`src/rtl/hazard_ctrl.sv`:
```
// Pipeline hazard controller: load-use/branch/MDU stalls, memory-busy freeze, control flush.
// Define HAZARD_CTRL_MDU_EN to build the multiply/divide occupancy counter and MD hazard.
module hazard_ctrl #(
   parameter int unsigned MD_LATENCY = 32
) (
   input  logic        clk,
   input  logic        nrst,
   input  logic [4:0]  i_ID_data_RSAddr,
   input  logic [4:0]  i_ID_data_RTAddr,
   input  logic        i_ID_ctrl_UseRS,
   input  logic        i_ID_ctrl_UseRT,
   input  logic        i_ID_ctrl_Branch,
   input  logic        i_ID_ctrl_PCSrc,
   input  logic        i_ID_ctrl_UseMD,
   input  logic        i_EX_ctrl_MemRead,
   input  logic        i_EX_ctrl_RegWrite,
   input  logic [4:0]  i_EX_data_WAddr,
   input  logic        i_MEM_ctrl_MemRead,
   input  logic [4:0]  i_MEM_data_WAddr,
   input  logic        i_EX_ctrl_MDStart,
   input  logic        i_MEM_ctrl_MemBusy,
   output logic        o_IF_ctrl_PCWrite,
   output logic        o_ID_ctrl_IFIDWrite,
   output logic        o_ID_ctrl_IFIDFlush,
   output logic        o_EX_ctrl_IDEXFlush,
   output logic        o_PIPE_ctrl_Freeze,
   output logic        o_EX_ctrl_MDBusy,
   output logic [1:0]  o_HZ_stat_State,
   output logic [15:0] o_HZ_stat_StallCnt
);

   localparam int unsigned CNT_W = 6;
   localparam int unsigned SC_W  = 16;

   typedef enum logic [1:0] {
      RUN        = 2'd0,
      MDWAIT     = 2'd1,
      MEMWAIT    = 2'd2,
      MEMWAIT_MD = 2'd3
   } state_t;

   state_t            state;
   state_t            state_nxt;
   logic              md_busy;
   logic              md_busy_nxt;
   logic              md_haz;
   logic              lu_haz;
   logic              br_haz;
   logic [SC_W-1:0]   stall_cnt;

   // Load in EX feeding a source operand of the ID instruction.
   assign lu_haz = i_EX_ctrl_MemRead && (i_EX_data_WAddr != 5'd0) &&
                   ((i_ID_ctrl_UseRS && (i_ID_data_RSAddr == i_EX_data_WAddr)) ||
                    (i_ID_ctrl_UseRT && (i_ID_data_RTAddr == i_EX_data_WAddr)));

   // Branch compares in ID, so any result not yet forwardable to ID stalls it.
   assign br_haz = i_ID_ctrl_Branch &&
                   ((i_EX_ctrl_RegWrite && (i_EX_data_WAddr != 5'd0) &&
                     ((i_ID_data_RSAddr == i_EX_data_WAddr) || (i_ID_data_RTAddr == i_EX_data_WAddr))) ||
                    (i_MEM_ctrl_MemRead && (i_MEM_data_WAddr != 5'd0) &&
                     ((i_ID_data_RSAddr == i_MEM_data_WAddr) || (i_ID_data_RTAddr == i_MEM_data_WAddr))));

`ifdef HAZARD_CTRL_MDU_EN
   logic [CNT_W-1:0] md_cnt;
   logic [CNT_W-1:0] md_cnt_nxt;
   logic             md_start;

   assign md_busy  = (state == MDWAIT) || (state == MEMWAIT_MD);
   assign md_haz   = i_ID_ctrl_UseMD && md_busy;
   assign md_start = i_EX_ctrl_MDStart && !md_busy && !i_MEM_ctrl_MemBusy;

   // Occupancy countdown; busy lasts through the cycle the counter reads zero.
   always_comb begin
      md_cnt_nxt  = md_cnt;
      md_busy_nxt = md_busy;
      if (md_start) begin
         md_cnt_nxt  = CNT_W'(MD_LATENCY - 1);
         md_busy_nxt = 1'b1;
      end else if (md_busy) begin
         if (md_cnt == '0) md_busy_nxt = 1'b0;
         else              md_cnt_nxt  = md_cnt - CNT_W'(1);
      end
   end

   always_ff @(posedge clk or negedge nrst) begin
      if (!nrst) md_cnt <= '0;
      else       md_cnt <= md_cnt_nxt;
   end
`else
   logic unused_md;

   assign md_busy     = 1'b0;
   assign md_busy_nxt = 1'b0;
   assign md_haz      = 1'b0;
   assign unused_md   = &{1'b0, i_EX_ctrl_MDStart, i_ID_ctrl_UseMD, CNT_W'(MD_LATENCY)};
`endif

   // State tracks memory wait in bit 1 and MDU occupancy in bit 0.
   always_comb begin
      state_nxt = RUN;
      if (i_MEM_ctrl_MemBusy) state_nxt = md_busy_nxt ? MEMWAIT_MD : MEMWAIT;
      else                    state_nxt = md_busy_nxt ? MDWAIT : RUN;
   end

   // Pipeline controls: reset, then memory freeze, then data stall, then redirect flush.
   always_comb begin
      o_IF_ctrl_PCWrite   = 1'b1;
      o_ID_ctrl_IFIDWrite = 1'b1;
      o_ID_ctrl_IFIDFlush = 1'b0;
      o_EX_ctrl_IDEXFlush = 1'b0;
      o_PIPE_ctrl_Freeze  = 1'b0;
      if (!nrst) begin
         o_IF_ctrl_PCWrite   = 1'b0;
         o_ID_ctrl_IFIDWrite = 1'b0;
         o_ID_ctrl_IFIDFlush = 1'b1;
         o_EX_ctrl_IDEXFlush = 1'b1;
      end else if (i_MEM_ctrl_MemBusy) begin
         o_IF_ctrl_PCWrite   = 1'b0;
         o_ID_ctrl_IFIDWrite = 1'b0;
         o_PIPE_ctrl_Freeze  = 1'b1;
      end else if (lu_haz || br_haz || md_haz) begin
         o_IF_ctrl_PCWrite   = 1'b0;
         o_ID_ctrl_IFIDWrite = 1'b0;
         o_EX_ctrl_IDEXFlush = 1'b1;
      end else if (i_ID_ctrl_PCSrc) begin
         o_ID_ctrl_IFIDFlush = 1'b1;
      end
   end

   always_ff @(posedge clk or negedge nrst) begin
      if (!nrst) begin
         state     <= RUN;
         stall_cnt <= '0;
      end else begin
         state <= state_nxt;
         if (!o_IF_ctrl_PCWrite && (stall_cnt != '1)) stall_cnt <= stall_cnt + SC_W'(1);
      end
   end

   assign o_EX_ctrl_MDBusy   = md_busy;
   assign o_HZ_stat_State    = state;
   assign o_HZ_stat_StallCnt = stall_cnt;

endmodule
```
`config.mk`:
```
export PLATFORM = ihp-sg13g2
export DESIGN_NAME = hazard_ctrl
export DESIGN_NICKNAME = d
export VERILOG_FILES = /design/src/rtl/hazard_ctrl.sv
export SDC_FILE = /design/constraint.sdc
export NUM_CORES = 1
export LEC_CHECK = 0
export ABC_AREA = 1
export BUFFER_PORTS_ARGS = -buffer_cell sg13g2_buf_2
export CORE_MARGIN = 20
export CORE_UTILIZATION = 24
export DETAILED_ROUTE_END_ITERATION = 8
export GPL_ROUTABILITY_DRIVEN = 0
export PLACE_DENSITY = 0.42
export SYNTH_ARGS = -nofsm -noshare
export SYNTH_HDL_FRONTEND = slang
export SYNTH_SLANG_ARGS = --single-unit
```
`constraint.sdc`:
```
create_clock -name clk -period 3.2 [get_ports clk]
set_input_delay 0.16 -clock clk [delete_from_list [all_inputs] [get_ports clk]]
set_output_delay 0.16 -clock clk [all_outputs]
set_load 0.05 [all_outputs]
```
==> out/qor.tcl <==
set qor(run_status) {finished clean}
set qor(post-synth-top-count-cell) {sg13g2_nand2_1}
set qor(die_w_um) 138
set qor(p_switching_uw) 193
set qor(sw_frac_of_total_pct) 29.7
set qor(tapCellCount) 0
set qor(setup_viol_count_final) 0
set qor(worst_hold_path.num_cells) 1
set qor(synthesis.area_um2) 2300
set qor(routedWlPerCell_um) 23.1
set qor(pre_cts_slack_ps) 1040
set qor(max_slew_margin_pct) 90.7
set qor(largest_area_contributor_in_the_synthesized_netlist) {sg13g2_dfrbpq_1}
set qor(max_clock_freq_ghz) 0.464
set qor(wirelength_um) 5330
set qor(powerDensity_nw_per_um2) 231
set qor(n_fill_cell) 645
set qor(ys_dominant_reg_cell) {sg13g2_dfrbpq_1}
set qor(unrepaired_setup_endpoints_after_global_routing) {no}
set qor(post_synth_most_frequent_cells) {sg13g2_nand2_1, sg13g2_nand3_1, sg13g2_dfrbpq_1}
set qor(dr_total_vias) 1144
set qor(maxCapViolations) 0
set qor(timing.clock.skew_ps) 3.92
set qor(design.die.area_um2) 19000
set qor(synth_compound_gate_area_share_pct) 4.50
set qor(first_pass_grt_wire_length_um) 8220
set qor(fanout_violations) 0
set qor(share_comb_of_total_power_pct) 28.5
set qor(post_synth_inst_count) 171
set qor(initialDrtViolationCount) 27
set qor(power_frac_seq_pct) 53.7
set qor(regToRegStartpoint) {o_HZ_stat_StallCnt[0]$_DFFE_PN0P_}
set qor(ys_seq_area_share_pct) 36.3
set qor(tritoncts) {done}
set qor(io_buffer_count) 51
set qor(postCtsSetupRepairBufs) 0
set qor(synth_comb_area_leader) {simple AND/OR/NAND/NOR gates}
set qor(setup.worst_path.end_class) {flop}
set qor(synthToLayoutAreaGrowth_pct) 22.9
set qor(synth_cell_type_count) 24
set qor(avgSynthCellArea_um2) 13.4
set qor(worstPathMaxFanout) 7
set qor(diodes) 0
set qor(ys_warn_count) 1
set qor(cp-start-kind) {flop}
set qor(synth_top_cells_by_area) {sg13g2_dfrbpq_1, sg13g2_nand2_1, sg13g2_xor2_1}
set qor(cts_resized) 0
set qor(clk_path_buf_depth) 2
set qor(die_h_um) 138
set qor(floorplan.initialDensity_pct) 24.9
set qor(wl_metal3_um) 2410
set qor(post_cts_hold_buffer_count) 0
set qor(clock_tree.root_cell) {sg13g2_buf_4}
set qor(topRoutingLayerUsed) {Metal4}
set qor(floorplan.core_area_um2) 9210
set qor(htree_levels) 2
set qor(report.final.hold_viol_count) 0
set qor(irDropWorstVdd_v) 0.00138
set qor(ys_seq_elements) 17
set qor(track_usage_pct) 3.98
set qor(p_total_uw) 651
set qor(hold_path_startpoint) {i_MEM_ctrl_MemBusy}
set qor(timing.hold.worst.class) {input port to flop}
set qor(drt-vias-per-instance) 4.95
set qor(ff_latch_area_um2) 833
set qor(rows) 25
set qor(whs_endpoint) {o_HZ_stat_State[1]$_DFF_PN0_}
set qor(first_global_vias) 1268
set qor(yosys.area_share.xor_xnor_pct) 17.1
set qor(grt_antenna_before_repair) 0
set qor(cts_inserted_buffers) 5
set qor(gr-total-overflow) 0
set qor(pin_count) 56
set qor(worstRegToRegCells) 12
set qor(drtAntennaViolNets) 0
set qor(cp_data_arrival_time_ps) 2230
set qor(reg2reg_slack_ps) 1050
set qor(clk_latency_ps) 190
set qor(crit_required_ps) 3270
set qor(metal4RoutedLength_um) 15
set qor(p_int_uw) 457
set qor(post_route_cells_drive_above_1_share_pct) 26.8
set qor(final_period_minus_worst_setup_slack_ps) 2150
set qor(power.static_leakage_uw) 0.406
set qor(r2r_end) {o_HZ_stat_StallCnt[0]$_DFFE_PN0P_}
set qor(clkPwrFrac_pct) 17.9
set qor(metal2_length_um) 2900
set qor(layout_worst_path_cycle_share_pct) 67.3
set qor(grt_start_max_net_pins) 9
set qor(postLayoutSetupSlackWorst_ps) 1050
set qor(drc) 0
set qor(area_of_combinational_cells_with_multiple_inputs_um2) 1300
set qor(clock_transition_at_the_register_clock_pins_on_the_worst_setup_and_hold_paths_after_cts_ps) 40
set qor(timing_worst_setup_path_type) {flop to flop}
set qor(first_pass_iters) 4
set qor(synth-simple-area-share_pct) 34.8
set qor(worst-slew-pin-transition_ps) 232
set qor(synth_mux_area_share_pct) 0
set qor(nNetsFinal) 262
set qor(finalMaxSlewViolations) 0
set qor(final.setup.tns_ps) 0
set qor(yosys.area.top_type_share_pct) 36.3
set qor(tritoncts_num_sinks) 17
set qor(post-dp-hpwl_um) 4520
==> worst max-delay path, stage by stage, from the launching register on <==
cell and delay, ps:
sg13g2_dfrbpq_1 240, sg13g2_nand2_2 90, sg13g2_nor3_2 140, sg13g2_nand4_1 240
sg13g2_nor3_2 210, sg13g2_nand3_1 230, sg13g2_nor3_2 120, sg13g2_nand3_1 240
sg13g2_nand2_2 90, sg13g2_buf_1 160, sg13g2_buf_1 170, sg13g2_nand2_1 70
sg13g2_nand2_1 40
==> routing by layer <==
metal	vias to the layer above	global-route usage, %
Metal1	678	-
Metal3	4	6.58
Metal4	0	0
Metal5	-	0
Metal2	462	9.69
==> kinds of logic after synthesis <==
| family | after synthesis |
|---|---|
| AOI/OAI and AO/OA | 11 |
| xor gates and xnor gates | 27 |
| buffers and inverters | 21 |
| DFF | 17 |
| other | 1 |
| and+or+nand+nor | 94 |
==> flip-flops by register name, summed over array words and instances (netlist names) <==
| register | cells |
|---|---|
| o_HZ_stat_StallCnt | 16 |
| o_HZ_stat_State | 1 |
==> through the flow <==
step	util, %	hold WS (ps)	instances	area [um^2]
2_1_floorplan	-	192	172	2300
5_1_grt	30.7	68.6	231	2820
3_3_place_gp	29.7	272	223	2730
4_1_cts	30.7	68.2	231	2820
3_5_place_dp	29.7	273	223	2730
6_report	30.7	76.3	231	2820
==> worst max path at each step <==
stage / from / to / slack (ps) / cells past startpoint
6_report: o_HZ_stat_StallCnt[0]$_DFFE_PN0P_ / o_HZ_stat_StallCnt[0]$_DFFE_PN0P_ / 1050 / 12
5_1_grt: o_HZ_stat_StallCnt[0]$_DFFE_PN0P_ / o_HZ_stat_StallCnt[1]$_DFFE_PN0P_ / 760 / 12
4_1_cts: o_HZ_stat_StallCnt[0]$_DFFE_PN0P_ / o_HZ_stat_StallCnt[0]$_DFFE_PN0P_ / 1010 / 12
3_5_place_dp: o_HZ_stat_StallCnt[0]$_DFFE_PN0P_ / o_HZ_stat_StallCnt[0]$_DFFE_PN0P_ / 1040 / 12
3_3_place_gp: o_HZ_stat_StallCnt[0]$_DFFE_PN0P_ / o_HZ_stat_StallCnt[0]$_DFFE_PN0P_ / 1010 / 12
2_1_floorplan: o_HZ_stat_StallCnt[0]$_DFFE_PN0P_ / o_HZ_stat_StallCnt[5]$_DFFE_PN0P_ / 1420 / 12
==> final cells by class <==
| type | count | share of cell area, % |
|---|---|---|
| tie cells | 2 | 0.514 |
| repair buffers | 59 | 18.4 |
| flip-flops and latches | 17 | 29.5 |
| clock inverters | 3 | 0.578 |
| inverters | 13 | 2.51 |
| clock buffers | 5 | 2.57 |
| multi-input cells | 132 | 45.9 |
==> power by group through the flow <==
stage          combinational [uW]  clock, uW  sequential (uW)
2_1_floorplan                81.1          0              401
3_3_place_gp                  187          0              354
3_5_place_dp                  188          0              354
4_1_cts                       188        122              351
5_1_grt                       202        131              354
6_report                      185        116              349
==> cells in the final DEF, fill, tap and decap left out <==
master / count
sg13g2_buf_4: 5
sg13g2_nand2b_1: 1
sg13g2_buf_1: 8
sg13g2_nor3_1: 6
sg13g2_nor2_1: 8
sg13g2_and2_1: 1
sg13g2_nand4_1: 4
sg13g2_o21ai_1: 3
sg13g2_nor2b_1: 4
sg13g2_nor3_2: 3
sg13g2_inv_1: 16
sg13g2_xnor2_1: 11
sg13g2_xor2_1: 16
sg13g2_nand2_1: 43
sg13g2_a21oi_1: 7
sg13g2_nand2_2: 3
sg13g2_tielo: 2
sg13g2_nand3b_1: 1
sg13g2_buf_2: 51
sg13g2_nor4_1: 1
sg13g2_nand3_1: 19
sg13g2_dfrbpq_1: 17
sg13g2_a21o_1: 1
Note: power is estimated with default switching activity, not from simulation.
